$ cat config.mk
export PLATFORM = ihp-sg13g2
export DESIGN_NAME = pool2x2_top_flat
export DESIGN_NICKNAME = d
export VERILOG_FILES = /design/src/rtl/cnn_pool_pkg.sv /design/src/rtl/pool2x2_if.sv /design/src/rtl/pool2x2_row_buf.sv /design/src/rtl/pool2x2_top.sv /design/src/flat_wrapper.sv
export SDC_FILE = /design/constraint.sdc
export NUM_CORES = 1
export LEC_CHECK = 0
export ABC_AREA = 1
export BUFFER_PORTS_ARGS = -buffer_cell sg13g2_buf_4
export CORE_ASPECT_RATIO = 1.5
export CORE_MARGIN = 20
export CORE_UTILIZATION = 23
export CTS_CLUSTER_SIZE = 7
export DETAILED_ROUTE_END_ITERATION = 10
export GPL_TIMING_DRIVEN = 0
export PLACE_DENSITY = 0.36
export SKIP_CTS_REPAIR_TIMING = 1
export SLEW_MARGIN = 40
export SYNTH_ARGS = -nofsm -noshare
export SYNTH_HDL_FRONTEND = slang
export SYNTH_SLANG_ARGS = --single-unit
$ cat constraint.sdc
create_clock -name clk -period 2.3 [get_ports clk]
set_clock_uncertainty 0.15 [all_clocks]
set_input_delay 0.115 -clock clk [delete_from_list [all_inputs] [get_ports clk]]
set_output_delay 0.115 -clock clk [all_outputs]
set_load 0.01 [all_outputs]
$ cat src/rtl/cnn_pool_pkg.sv
// Shared parameters for the 2x2 max-pool stage.
// Defaults match the conv/sigmoid feature-map geometry.
package cnn_pool_pkg;

  localparam int DEF_DW       = 16;
  localparam int DEF_LINE_W   = 26;
  localparam int DEF_ROWS     = 26;
  localparam int DEF_NUM_MAPS = 5;

  localparam int DEF_POOL_W = DEF_LINE_W / 2;
  localparam int DEF_POOL_H = DEF_ROWS / 2;

  // Counter width for a 0..n-1 range, never zero bits wide.
  function automatic int cw(input int n);
    return (n > 1) ? $clog2(n) : 1;
  endfunction

  localparam int DEF_CW = cw(DEF_LINE_W);
  localparam int DEF_RW = cw(DEF_ROWS);
  localparam int DEF_MW = cw(DEF_NUM_MAPS);

endpackage

$ cat src/rtl/pool2x2_if.sv
// Pixel stream in, pooled stream out, with framing.
// master drives pixels; slave is the pooling stage.
interface pool2x2_if
  import cnn_pool_pkg::*;
#(
  parameter int DW = DEF_DW
) ();

  logic [DW-1:0] pix_in;
  logic          in_valid;
  logic          line_start_in;
  logic          frame_start_dim_in;
  logic          frame_end_dim_in;

  logic [DW-1:0] pool_out;
  logic          out_valid;
  logic          line_start_out;
  logic          frame_start_dim_out;
  logic          frame_end_dim_out;
  logic          err_align;

  modport master (
    output pix_in, in_valid, line_start_in,
    output frame_start_dim_in, frame_end_dim_in,
    input  pool_out, out_valid, line_start_out,
    input  frame_start_dim_out, frame_end_dim_out,
    input  err_align
  );

  modport slave (
    input  pix_in, in_valid, line_start_in,
    input  frame_start_dim_in, frame_end_dim_in,
    output pool_out, out_valid, line_start_out,
    output frame_start_dim_out, frame_end_dim_out,
    output err_align
  );

endinterface

$ cat src/rtl/pool2x2_row_buf.sv
// Row buffer of horizontal maxima from the even row.
// One synchronous write port, one combinational read port.
module pool_row_buf
  import cnn_pool_pkg::*;
#(
  parameter int DW    = DEF_DW,
  parameter int DEPTH = DEF_POOL_W,
  parameter int AW    = cw(DEPTH)
) (
  input  logic          clk,
  input  logic          rst_n,
  input  logic          wr_en,
  input  logic [AW-1:0] wr_addr,
  input  logic [DW-1:0] wr_data,
  input  logic [AW-1:0] rd_addr,
  output logic [DW-1:0] rd_data
);

  logic [DW-1:0] mem [DEPTH];

  // Store one horizontal max per pooled column.
  always_ff @(posedge clk or negedge rst_n) begin
    if (!rst_n) begin
      for (int i = 0; i < DEPTH; i++) mem[i] <= '0;
    end else if (wr_en) begin
      mem[wr_addr] <= wr_data;
    end
  end

  assign rd_data = mem[rd_addr];

endmodule

$ cat src/rtl/pool2x2_top.sv
// 2x2 stride-2 max pooling over a raster pixel stream.
// Counters track (col,row,map); outputs are registered.
module pool2x2_top
  import cnn_pool_pkg::*;
#(
  parameter int DW       = DEF_DW,
  parameter int LINE_W   = DEF_LINE_W,
  parameter int ROWS     = DEF_ROWS,
  parameter int NUM_MAPS = DEF_NUM_MAPS
) (
  input  logic     clk,
  input  logic     rst_n,
  pool2x2_if.slave io
);

  localparam int POOL_W = LINE_W / 2;
  localparam int POOL_H = ROWS / 2;
  localparam int CW = cw(LINE_W);
  localparam int RW = cw(ROWS);
  localparam int MW = cw(NUM_MAPS);
  localparam int AW = cw(POOL_W);

  localparam logic [CW-1:0] C_LAST = CW'(LINE_W - 1);
  localparam logic [CW-1:0] C_END  = CW'(2 * POOL_W - 1);
  localparam logic [RW-1:0] R_LAST = RW'(ROWS - 1);
  localparam logic [RW-1:0] R_END  = RW'(2 * POOL_H - 1);
  localparam logic [MW-1:0] M_LAST = MW'(NUM_MAPS - 1);

  logic [CW-1:0] col, e_col, nx_col;
  logic [RW-1:0] row, e_row, nx_row;
  logic [MW-1:0] map, e_map, nx_map;
  logic [DW-1:0] hold, hmax, rd_data, omax;
  logic [AW-1:0] buf_addr;
  logic          mis, in_c, in_r;
  logic          take_h, wr_en, fire, last_q;

  assign mis = io.in_valid && io.line_start_in &&
               !io.frame_start_dim_in && (col != '0);

  // Effective position of this pixel after start/realign.
  always_comb begin
    e_col = col;
    e_row = row;
    e_map = map;
    if (io.frame_start_dim_in) begin
      e_col = '0;
      e_row = '0;
      e_map = '0;
    end else if (mis) begin
      e_col = '0;
      if (row == R_LAST) begin
        e_row = '0;
        e_map = (map == M_LAST) ? '0 : map + 1'b1;
      end else begin
        e_row = row + 1'b1;
      end
    end
  end

  // Raster advance from the effective position.
  always_comb begin
    nx_col = e_col + 1'b1;
    nx_row = e_row;
    nx_map = e_map;
    if (e_col == C_LAST) begin
      nx_col = '0;
      if (e_row == R_LAST) begin
        nx_row = '0;
        nx_map = (e_map == M_LAST) ? '0 : e_map + 1'b1;
      end else begin
        nx_row = e_row + 1'b1;
      end
    end
  end

  assign in_c     = (e_col <= C_END);
  assign in_r     = (e_row <= R_END);
  assign take_h   = io.in_valid && !e_col[0] && in_c;
  assign wr_en    = io.in_valid && e_col[0] && in_c && !e_row[0];
  assign fire     = io.in_valid && e_col[0] && in_c &&
                    e_row[0] && in_r;
  assign buf_addr = AW'(e_col >> 1);
  assign hmax     = (io.pix_in > hold) ? io.pix_in : hold;
  assign omax     = (rd_data > hmax) ? rd_data : hmax;

  pool_row_buf #(
    .DW    (DW),
    .DEPTH (POOL_W),
    .AW    (AW)
  ) u_buf (
    .clk     (clk),
    .rst_n   (rst_n),
    .wr_en   (wr_en),
    .wr_addr (buf_addr),
    .wr_data (hmax),
    .rd_addr (buf_addr),
    .rd_data (rd_data)
  );

  // Position counters; end-of-group clears after use.
  always_ff @(posedge clk or negedge rst_n) begin
    if (!rst_n) begin
      col <= '0;
      row <= '0;
      map <= '0;
    end else if (io.frame_end_dim_in &&
                 !io.frame_start_dim_in) begin
      col <= '0;
      row <= '0;
      map <= '0;
    end else if (io.in_valid) begin
      col <= nx_col;
      row <= nx_row;
      map <= nx_map;
    end else if (io.frame_start_dim_in) begin
      col <= '0;
      row <= '0;
      map <= '0;
    end
  end

  // Left pixel of each horizontal pair.
  always_ff @(posedge clk or negedge rst_n) begin
    if (!rst_n) begin
      hold <= '0;
    end else if (io.frame_end_dim_in &&
                 !io.frame_start_dim_in) begin
      hold <= '0;
    end else if (take_h) begin
      hold <= io.pix_in;
    end else if (io.frame_start_dim_in) begin
      hold <= '0;
    end
  end

  // Sticky misalignment flag, cleared by group start.
  always_ff @(posedge clk or negedge rst_n) begin
    if (!rst_n) begin
      io.err_align <= 1'b0;
    end else if (io.frame_start_dim_in) begin
      io.err_align <= 1'b0;
    end else if (mis) begin
      io.err_align <= 1'b1;
    end
  end

  // Registered pooled output and framing pulses.
  always_ff @(posedge clk or negedge rst_n) begin
    if (!rst_n) begin
      io.pool_out            <= '0;
      io.out_valid           <= 1'b0;
      io.line_start_out      <= 1'b0;
      io.frame_start_dim_out <= 1'b0;
      io.frame_end_dim_out   <= 1'b0;
      last_q                 <= 1'b0;
    end else begin
      if (fire) io.pool_out <= omax;
      io.out_valid           <= fire;
      io.line_start_out      <= fire && (e_col == CW'(1));
      io.frame_start_dim_out <= fire && (e_col == CW'(1)) &&
                                (e_row == RW'(1)) &&
                                (e_map == '0);
      last_q                 <= fire && (e_col == C_END) &&
                                (e_row == R_END) &&
                                (e_map == M_LAST);
      io.frame_end_dim_out   <= last_q;
    end
  end

endmodule

$ cat src/flat_wrapper.sv
// flat-port wrapper written by rule: the top's interface ports become plain ports
module pool2x2_top_flat import cnn_pool_pkg::*;
#(
  parameter int DW       = DEF_DW,
  parameter int LINE_W   = DEF_LINE_W,
  parameter int ROWS     = DEF_ROWS,
  parameter int NUM_MAPS = DEF_NUM_MAPS
)
  (clk, rst_n, io_pix_in, io_in_valid, io_line_start_in, io_frame_start_dim_in, io_frame_end_dim_in, io_pool_out, io_out_valid, io_line_start_out, io_frame_start_dim_out, io_frame_end_dim_out, io_err_align);
  pool2x2_if #(.DW(DW)) io_i ();
  input  logic clk;
  input  logic rst_n;
  input wire logic [$bits(io_i.pix_in)-1:0] io_pix_in;
  input wire logic [$bits(io_i.in_valid)-1:0] io_in_valid;
  input wire logic [$bits(io_i.line_start_in)-1:0] io_line_start_in;
  input wire logic [$bits(io_i.frame_start_dim_in)-1:0] io_frame_start_dim_in;
  input wire logic [$bits(io_i.frame_end_dim_in)-1:0] io_frame_end_dim_in;
  output wire logic [$bits(io_i.pool_out)-1:0] io_pool_out;
  output wire logic [$bits(io_i.out_valid)-1:0] io_out_valid;
  output wire logic [$bits(io_i.line_start_out)-1:0] io_line_start_out;
  output wire logic [$bits(io_i.frame_start_dim_out)-1:0] io_frame_start_dim_out;
  output wire logic [$bits(io_i.frame_end_dim_out)-1:0] io_frame_end_dim_out;
  output wire logic [$bits(io_i.err_align)-1:0] io_err_align;
  assign io_i.pix_in = io_pix_in;
  assign io_i.in_valid = io_in_valid;
  assign io_i.line_start_in = io_line_start_in;
  assign io_i.frame_start_dim_in = io_frame_start_dim_in;
  assign io_i.frame_end_dim_in = io_frame_end_dim_in;
  assign io_pool_out = io_i.pool_out;
  assign io_out_valid = io_i.out_valid;
  assign io_line_start_out = io_i.line_start_out;
  assign io_frame_start_dim_out = io_i.frame_start_dim_out;
  assign io_frame_end_dim_out = io_i.frame_end_dim_out;
  assign io_err_align = io_i.err_align;
  pool2x2_top #(.DW(DW), .LINE_W(LINE_W), .ROWS(ROWS), .NUM_MAPS(NUM_MAPS)) u_core (.clk(clk), .rst_n(rst_n), .io(io_i));
endmodule
==> out/metrics.yaml, run 1 <==
dp_hpwl_um: 63100
yosys_warnings: 1
cts_tree: "built"
synth-seq-cells: 259
diodes: 0
layoutNonFillerInstCount: 2131
clock_latency_ps: 270
syn2layout_area_growth_pct: 35.4
final_cell_mix: "392 x nand2_1, 256 x dfrbpq_1, 243 x o21ai_1, 180 x buf_1, 121 x nand2_2"
fin_nets: 2152
synthesis.area_um2: 25100
setup-tns-final_ps: -12110
drc: 0
crit_type: "flop to flop"
grt_pass1_wl_um: 109000
place.gp.congestion: 0.480
track_usage_pct: 7.27
rsz0062_at_grt: "true"
syn_nets: 1743
postSynthAreaPerCell_um2: 14.6
worst_path_max_delay_cell: "inv_1"
post-route-util_pct: 31.5
period_needed_ps: 2970
portBuffers: 41
ioPinCount: 43
required_ps: 2300
dr.pass1.iters: 4
fill_cells: 7207
violations: "negative setup slack"
antenna_left: 0
max_clock_freq_ghz: 0.337
cts_inserted_buffers: 46
synth_cells: 1721
pre_cts_ws_ps: -2120
outcome: "finished, violations left"
synth-seq-area-share_pct: 50.5
die_area_um2: 138000
hold_ws_ps: 43.8
clockBufferDepth: 3
placed_cells: 1907
peakVddDrop_mv: 6.64
yosys_most_used_dff: "dfrbpq_1"
die_w_um: 310
grt_pass1_vias: 12600
htree_levels: 3
relSlewSlack_pct: 87.7
num_tap_cells: 0
multiInputGateArea_um2: 11000
grt_max_degree: 9
grt_antenna_before_repair: 0
finalSetupViolations: 50
cpPeakStageDelay_ps: 260
slew_violations: 0
powerDensity_nw_per_um2: 372
crit_fanout: 8
final_common_cell: "nand2_1"
layout-drive-gt1-share_pct: 26.5
worstSetupEndpointType: "flop"
ys_types: 31
start_util_pct: 23.3
cap_violations: 0
drv_fanout: 0
avgRoutedWirePerCell_um: 37.4
clkTransAtPathRegs_ps: 20
core_um2: 108000
worstSetupStartpointType: "flop"
cts_sinks: 259
cts-root-buf: "buf_16"
vias: 13100
tightest_slew_ps: 307
crit_path_frequent_cell: "nand2_2"
rows: 106
die_h_um: 445
drt-total-wl_um: 79800
hold_violations: 0
regArea_um2: 12700
overflow: 0
power_leakage_uw: 4.85
min_path_type: "flop to flop"
arrival_ps: 2970
viasPerCell: 6.17
layout_setup_ws_ps: -665
period_share_pct: 129
first_iter_violations: 595
## logic make-up (layout without fill, tap and decap cells)
group / count (synthesis) / count (layout) / synth area share (%)
buffers and inverters: 223 / 633 / 7.63
DFF: 259 / 259 / 50.5
and+or+nand+nor: 910 / 910 / 29.6
xor gates and xnor gates: 4 / 4 / 0.231
AOI/OAI and AO/OA: 325 / 325 / 12.1
## Yosys cell counts, types with 2 or more instances
| cell | count | area [um2] |
|---|---|---|
| a21oi_1 | 46 | 417 |
| a21oi_2 | 4 | 58.1 |
| a22oi_1 | 31 | 336 |
| and2_1 | 4 | 36.3 |
| buf_1 | 63 | 457 |
| buf_16 | 2 | 90.7 |
| buf_2 | 14 | 127 |
| buf_4 | 16 | 232 |
| buf_8 | 16 | 377 |
| dfrbpq_1 | 259 | 12700 |
| inv_1 | 101 | 550 |
| inv_2 | 10 | 72.6 |
| nand2_1 | 472 | 3430 |
| nand2_2 | 41 | 446 |
| nand2b_1 | 97 | 880 |
| nand2b_2 | 3 | 43.5 |
| nand3_1 | 109 | 989 |
| nand4_1 | 6 | 65.3 |
| nor2_1 | 90 | 653 |
| nor2_2 | 23 | 250 |
| nor2b_1 | 34 | 308 |
| nor2b_2 | 7 | 88.9 |
| nor3_1 | 17 | 154 |
| nor4_1 | 4 | 43.5 |
| o21ai_1 | 243 | 2200 |
| xnor2_1 | 4 | 58.1 |
## metal layers
metal	wire, um	track usage [%]	share of wire (%)	up-vias
Metal3	30200	9.84	38	233
Metal2	47100	20.3	59	6295
Metal1	-	-	-	6613
Metal5	25	0	0.031	-
Metal4	2500	0.133	3.1	2
## sequential cells by signal, summed over array words and instances (netlist names), 3 cells and up
name and cells:
u_core.col 5, u_core.hold 16, u_core.io.pool_out 16, u_core.map 3
u_core.row 5, u_core.u_buf.mem 208
## final cells by class
class	instances	share of cell area, %
Buffer	110	6.00
Clock buffer	49	6.53
Inverter	112	2.01
Multi-Input combinational cell	1239	32.5
Sequential cell	259	37.3
Timing Repair Buffer	362	15.7
## through the flow
stage	instance area, um2	power (uW)
3_3_place_gp	25700	7660
3_5_place_dp	26800	7710
6_report	34000	12700
2_1_floorplan	25100	7190
5_1_grt	34000	13000
4_1_cts	29000	12400
## critical path: cells and delay by family (launching register included)
family	cells	cell delay (ps)
flops	1	180
simple gates	19	1530
buf+inv	8	900
compound gates	1	100
## power breakdown
| group | total [uW] | switching [uW] | internal [uW] |
|---|---|---|---|
| Sequential | 6410 | 64.2 | 6340 |
| Clock | 4670 | 1570 | 3100 |
| Combinational | 1580 | 865 | 710 |
## final timing paths
kind	from	end	slack, ps	depth (start not counted)
worst max-delay path	u_core.col[1]	u_core.io.pool_out[10]	-670	28
worst min-delay path	u_core.last_q	u_core.io.frame_end_dim_out	40	0
worst max register to register	u_core.col[1]	u_core.io.pool_out[10]	-670	28
worst min register to register	u_core.last_q	u_core.io.frame_end_dim_out	40	0
max in group asynchronous	rst_n	u_core.u_buf.mem[37]	800	6
min in group asynchronous	rst_n	u_core.u_buf.mem[75]	320	3
Note: power is estimated with default switching activity, not from simulation.
==> run 2, diff against run 1 <==
Settings changed: BUFFER_PORTS_ARGS -buffer_cell sg13g2_buf_4 to -buffer_cell sg13g2_buf_2.
==> run 2 against run 1 <==
  * Sequential cell count unchanged
  * The run still ends with negative setup slack unresolved
  * Worst setup slack got worse by 27 ps
  * Register-to-register slack got worse by 30 ps
  * Die area unchanged
  * Highest routed layer unchanged
  * Global-route usage about the same
  * First-iteration DRC count increased by 6.7%
  * Fmax decreased by 0.91%
  * Sequential share of layout area increased by 3.0 points
  * Sequential power about the same
  * Largest cell class unchanged
==> out/metrics.yaml, run 2 (same netlist as run 1, synthesis figures left out) <==
htree_levels: 3  # unchanged
clockBufferDepth: 3  # unchanged
die_area_um2: 138000  # unchanged
dp_hpwl_um: 63000  # -0.16%
vias: 12900  # -1.6%
grt_pass1_vias: 12800  # +1.9%
largestRegisters: "u_core.u_buf.mem (208), u_core.hold (16), u_core.io.pool_out (16)"
dr.pass1.iters: 4  # unchanged
pre_cts_ws_ps: -2140  # -20.6 ps
path_delay_family: "simple AND/OR/NAND/NOR gates"
tightest_slew_ps: 625  # +318 ps
arrival_ps: 2990  # +20 ps
outcome: "finished, violations left"
worstSetupEndpointType: "flop"
cpPeakStageDelay_ps: 190  # -70 ps
cts_sinks: 259  # unchanged
diodes: 0  # unchanged
track_usage_pct: 7.29  # +0.011 points
required_ps: 2300  # about the same
crit_path_frequent_cell: "nand2_2"
drt-total-wl_um: 78800  # -1.2%
power_leakage_uw: 4.94  # +2.0%
fin_nets: 2084  # -3.2%
cap_violations: 0  # unchanged
avgRoutedWirePerCell_um: 38.2  # +2.0%
cp_num_buf_inv: 10  # +2
cts_tree: "built"
slew_violations: 0  # unchanged
fill_cells: 7404  # +2.7%
hold_violations: 0  # unchanged
syn2layout_area_growth_pct: 25.2
wl_metal2_um: 45800  # -2.6%
antenna_left: 0  # unchanged
rows: 106  # unchanged
grt_pass1_wl_um: 109000  # about the same
setup-tns-final_ps: -25340  # -13230 ps
cts_inserted_buffers: 46  # unchanged
drv_fanout: 0  # unchanged
rsz0062_at_grt: "true"
worst_path_max_delay_cell: "dfrbpq_2"
die_h_um: 445  # unchanged
finalSetupViolations: 89  # +78%
largest_reg_flops: 208  # unchanged
peakVddDrop_mv: 11.1  # +67%
worstSetupStartpointType: "flop"
layout_setup_ws_ps: -693  # -27.4 ps
clock_latency_ps: 270  # about the same
min_path_type: "flop to flop"
crit_type: "flop to flop"
core_um2: 108000  # unchanged
viasPerCell: 6.27  # +1.6%
hold_ws_ps: 38.5  # -5.27 ps
powerDensity_nw_per_um2: 398  # +7.1%
final_cell_mix: "444 x nand2_1, 254 x dfrbpq_1, 243 x o21ai_1, 174 x buf_1, 109 x nand3_1"
first_iter_violations: 635  # +6.7%
wl_metal3_um: 29700  # -1.5%
period_needed_ps: 2990  # +27.4 ps
max_clock_freq_ghz: 0.334  # -0.91%
wl_metal4_um: 3220  # +29%
relSlewSlack_pct: 75.1  # -13 points
crit_fanout: 8  # unchanged
ioPinCount: 43  # unchanged
place.gp.congestion: 0.480  # about the same
num_tap_cells: 0  # unchanged
period_share_pct: 130  # +1.2 points
final_common_cell: "nand2_1"
grt_antenna_before_repair: 1  # +1
cts-root-buf: "buf_16"
overflow: 0  # unchanged
violations: "negative setup slack"
drc: 0  # unchanged
start_util_pct: 23.3  # unchanged
grt_max_degree: 9  # unchanged
layout-drive-gt1-share_pct: 20.6  # -5.9 points
die_w_um: 310  # unchanged
clkTransAtPathRegs_ps: 30  # about the same
largest-register: "u_core.u_buf.mem"
portBuffers: 41  # unchanged
==> run 2: cell types whose count changed in the layout (fill, tap and decap cells not counted), sizes merged <==
cell         delta
buf            -69
dlygate4sd3     +1
==> run 2: metal layers <==
| metal | track usage (%) | up-vias | part of all wire, % |
|---|---|---|---|
| Metal1 | - | 6474 | - |
| Metal2 | 19.9 | 6146 | 58 |
| Metal3 | 9.93 | 303 | 38 |
| Metal4 | 0.474 | 5 | 4.1 |
| Metal5 | 0 | - | 0.010 |
==> run 2: where the power goes <==
| group | total, uW | internal, uW | switching (uW) |
|---|---|---|---|
| Sequential | 6400 | 6340 | 59.0 |
| Combinational | 1470 | 623 | 849 |
| Clock | 4660 | 3100 | 1550 |
==> run 2: path summary, 6_finish.rpt <==
check	cells past startpoint	slack [ps]	to	start
worst min-delay path	0	40	u_core.io.frame_end_dim_out	u_core.last_q
worst max register to register	29	-690	u_core.io.pool_out[10]	u_core.col[2]
min in group asynchronous	3	290	u_core.u_buf.mem[63]	rst_n
max in group asynchronous	6	960	u_core.u_buf.mem[24]	rst_n
worst max-delay path	29	-690	u_core.io.pool_out[10]	u_core.col[2]
worst min register to register	0	40	u_core.io.frame_end_dim_out	u_core.last_q
==> run 2: final cells by class <==
type,instances,area (um2),area share [%]
Timing Repair Buffer,298,3590,11.4
Inverter,112,675,2.15
Sequential cell,259,12700,40.4
Clock buffer,49,2220,7.06
Buffer,106,1530,4.87
Multi-Input combinational cell,1239,10800,34.2
==> run 2: metrics by stage <==
stage	total power, uW	instance area (um2)	util (%)	cells
5_1_grt	12900	31500	29.2	2063
3_5_place_dp	7680	26600	24.6	1908
2_1_floorplan	7190	25100	-	1721
4_1_cts	12300	28800	26.7	1957
6_report	12500	31500	29.2	2063
3_3_place_gp	7670	25500	23.6	1762
==> run 3, diff against run 2 <==
Settings changed: RECOVER_POWER from default to 100.
==> run 3 against run 2 <==
  * The flow still finishes with violations (negative setup slack)
  * First-iteration DRC count rose by 3.0%
  * Register-to-register slack hardly changed
  * Total power about the same
  * Worst setup slack better by 14 ps
  * Largest cell class unchanged
  * Largest power group unchanged
  * Highest routed layer unchanged
==> out/metrics.yaml, run 3 (same netlist as run 1, synthesis figures left out) <==
max_clock_freq_ghz: 0.336  # +0.46%
cts_tree: "built"
tightest_slew_ps: 581  # -43.7 ps
cts_sinks: 259  # unchanged
power_leakage_uw: 4.94  # about the same
place.gp.congestion: 0.480  # unchanged
layoutNonFillerInstCount: 2063  # unchanged
syn2layout_area_growth_pct: 25.0
reg2regPathDepth: 29  # unchanged
die_w_um: 310  # unchanged
crit_path_frequent_cell: "nand2_2"
num_tap_cells: 0  # unchanged
total_power_uw: 12500  # about the same
internal_power_uw: 10100  # about the same
finalSetupViolations: 85  # -4.5%
period_needed_ps: 2980  # -13.7 ps
required_ps: 2300  # about the same
cts-root-buf: "buf_16"
overflow: 0  # unchanged
min_path_type: "flop to flop"
crit_type: "flop to flop"
reg2reg_slack_ps: -680  # about the same
hold_violations: 0  # unchanged
grt_max_degree: 9  # unchanged
rows: 106  # unchanged
peakVddDrop_mv: 10.9  # -1.4%
p_sw_uw: 2470  # +0.15%
crit_end: "u_core.io.pool_out[10]"
vias: 13000  # +0.63%
switching_share_pct: 19.7  # +0.037 points
dr.pass1.iters: 5  # +1
diodes: 0  # unchanged
track_usage_pct: 7.29  # unchanged
die_area_um2: 138000  # unchanged
violations: "negative setup slack"
final_cell_mix: "444 x nand2_1, 254 x dfrbpq_1, 243 x o21ai_1, 196 x buf_1, 109 x nand3_1"
pwr-share-comb_pct: 11.7  # about the same
top_usage_layer: "Metal2"
placed_cells: 1908  # unchanged
grt_pass1_vias: 12800  # unchanged
outcome: "finished, violations left"
portBuffers: 41  # unchanged
ioPinCount: 43  # unchanged
powerDensity_nw_per_um2: 399  # about the same
largest_reg_flops: 208  # unchanged
cts_inserted_buffers: 46  # unchanged
clock_latency_ps: 270  # about the same
largest-register: "u_core.u_buf.mem"
worstReg2RegStart: "u_core.col[2]"
use_metal2_pct: 19.9  # unchanged
arrival_ps: 2980  # about the same
worstSetupEndpointType: "flop"
antenna_left: 0  # unchanged
core_um2: 108000  # unchanged
relSlewSlack_pct: 76.8  # +1.7 points
grt_pass1_wl_um: 109000  # unchanged
clkTransAtPathRegs_ps: 30  # about the same
cap_violations: 0  # unchanged
clockBufferDepth: 3  # unchanged
avgRoutedWirePerCell_um: 38.2  # about the same
layout-drive-gt1-share_pct: 19.5  # -1.1 points
first_iter_violations: 654  # +3.0%
drv_fanout: 0  # unchanged
crit_fanout: 8  # unchanged
period_share_pct: 130  # -0.60 points
drc: 0  # unchanged
dp_hpwl_um: 63000  # unchanged
drt-total-wl_um: 78800  # about the same
crit_start: "u_core.col[2]"
pwr-share-clk_pct: 37.2  # about the same
grt_antenna_before_repair: 1  # unchanged
largestRegisters: "u_core.u_buf.mem (208), u_core.hold (16), u_core.io.pool_out (16)"
reg2reg_to: "u_core.io.pool_out[10]"
cpPeakStageDelay_ps: 190  # about the same
final_common_cell: "nand2_1"
htree_levels: 3  # unchanged
die_h_um: 445  # unchanged
worstSetupStartpointType: "flop"
slew_violations: 0  # unchanged
viasPerCell: 6.31  # +0.63%
grt_use_metal4_pct: 0.474  # unchanged
metal3_usage_pct: 9.93  # unchanged
p_seq_share_pct: 51.1  # about the same
fill_cells: 7411  # +0.095%
layout_setup_ws_ps: -679  # +13.7 ps
rsz0062_at_grt: "true"
worst_path_max_delay_cell: "dfrbpq_2"
start_util_pct: 23.3  # unchanged
fin_nets: 2084  # unchanged
## run 3: critical path: cells and delay by family, from the launching register on
kind            cells  cell delay (ps)
simple gates       18             1490
flops               1              190
buf+inv            10              920
compound gates      1               90
## run 3: layout make-up
type	instances	area, um2	area share (%)
inverter	112	675	2.15
timing repair buffer	298	3550	11.3
sequential	259	12700	40.4
multi-input combinational	1239	10800	34.2
clock buffer	49	2220	7.07
buffer	106	1530	4.87
## run 3: power by group through the flow
| stage | clock, uW | combinational (uW) | sequential [uW] |
|---|---|---|---|
| 2_1_floorplan | 0 | 743 | 6450 |
| 3_3_place_gp | 0 | 1160 | 6510 |
| 3_5_place_dp | 0 | 1230 | 6450 |
| 4_1_cts | 4700 | 1240 | 6400 |
| 5_1_grt | 4870 | 1620 | 6410 |
| 6_report | 4660 | 1460 | 6400 |
## run 3: routing by layer
| metal | vias to the layer above | wire (um) |
|---|---|---|
| Metal3 | 318 | 29900 |
| Metal4 | 4 | 3480 |
| Metal5 | - | 33 |
| Metal1 | 6476 | - |
| Metal2 | 6212 | 45400 |
## run 3: stage by stage
stage / utilization, % / setup WS [ps] / cell area (um2) / TNS [ps] / hold slack, ps
CTS: 26.7 / -2000 / 28800 / -188940 / -227
finish: 29.1 / -679 / 31400 / -24050 / 38.5
global route: 29.1 / -911 / 31400 / -50200 / 3.04
detailed placement: 24.6 / -2140 / 26600 / -200420 / 34.2
floorplan: - / 68.4 / 25100 / 0 / 33.6
global placement: 23.6 / -2000 / 25500 / -495460 / 36.9
## run 3: worst min-delay path by stage
stage                                     start                          end  slack [ps]  cells after the start
after floorplan                   u_core.last_q  u_core.io.frame_end_dim_out          30                      0
after global placement            u_core.last_q  u_core.io.frame_end_dim_out          40                      0
after detailed placement          u_core.last_q  u_core.io.frame_end_dim_out          30                      0
after CTS                 io_frame_start_dim_in          u_core.io.err_align        -230                      2
after global routing                io_in_valid                u_core.map[2]           3                      4
final                             u_core.last_q  u_core.io.frame_end_dim_out          40                      0
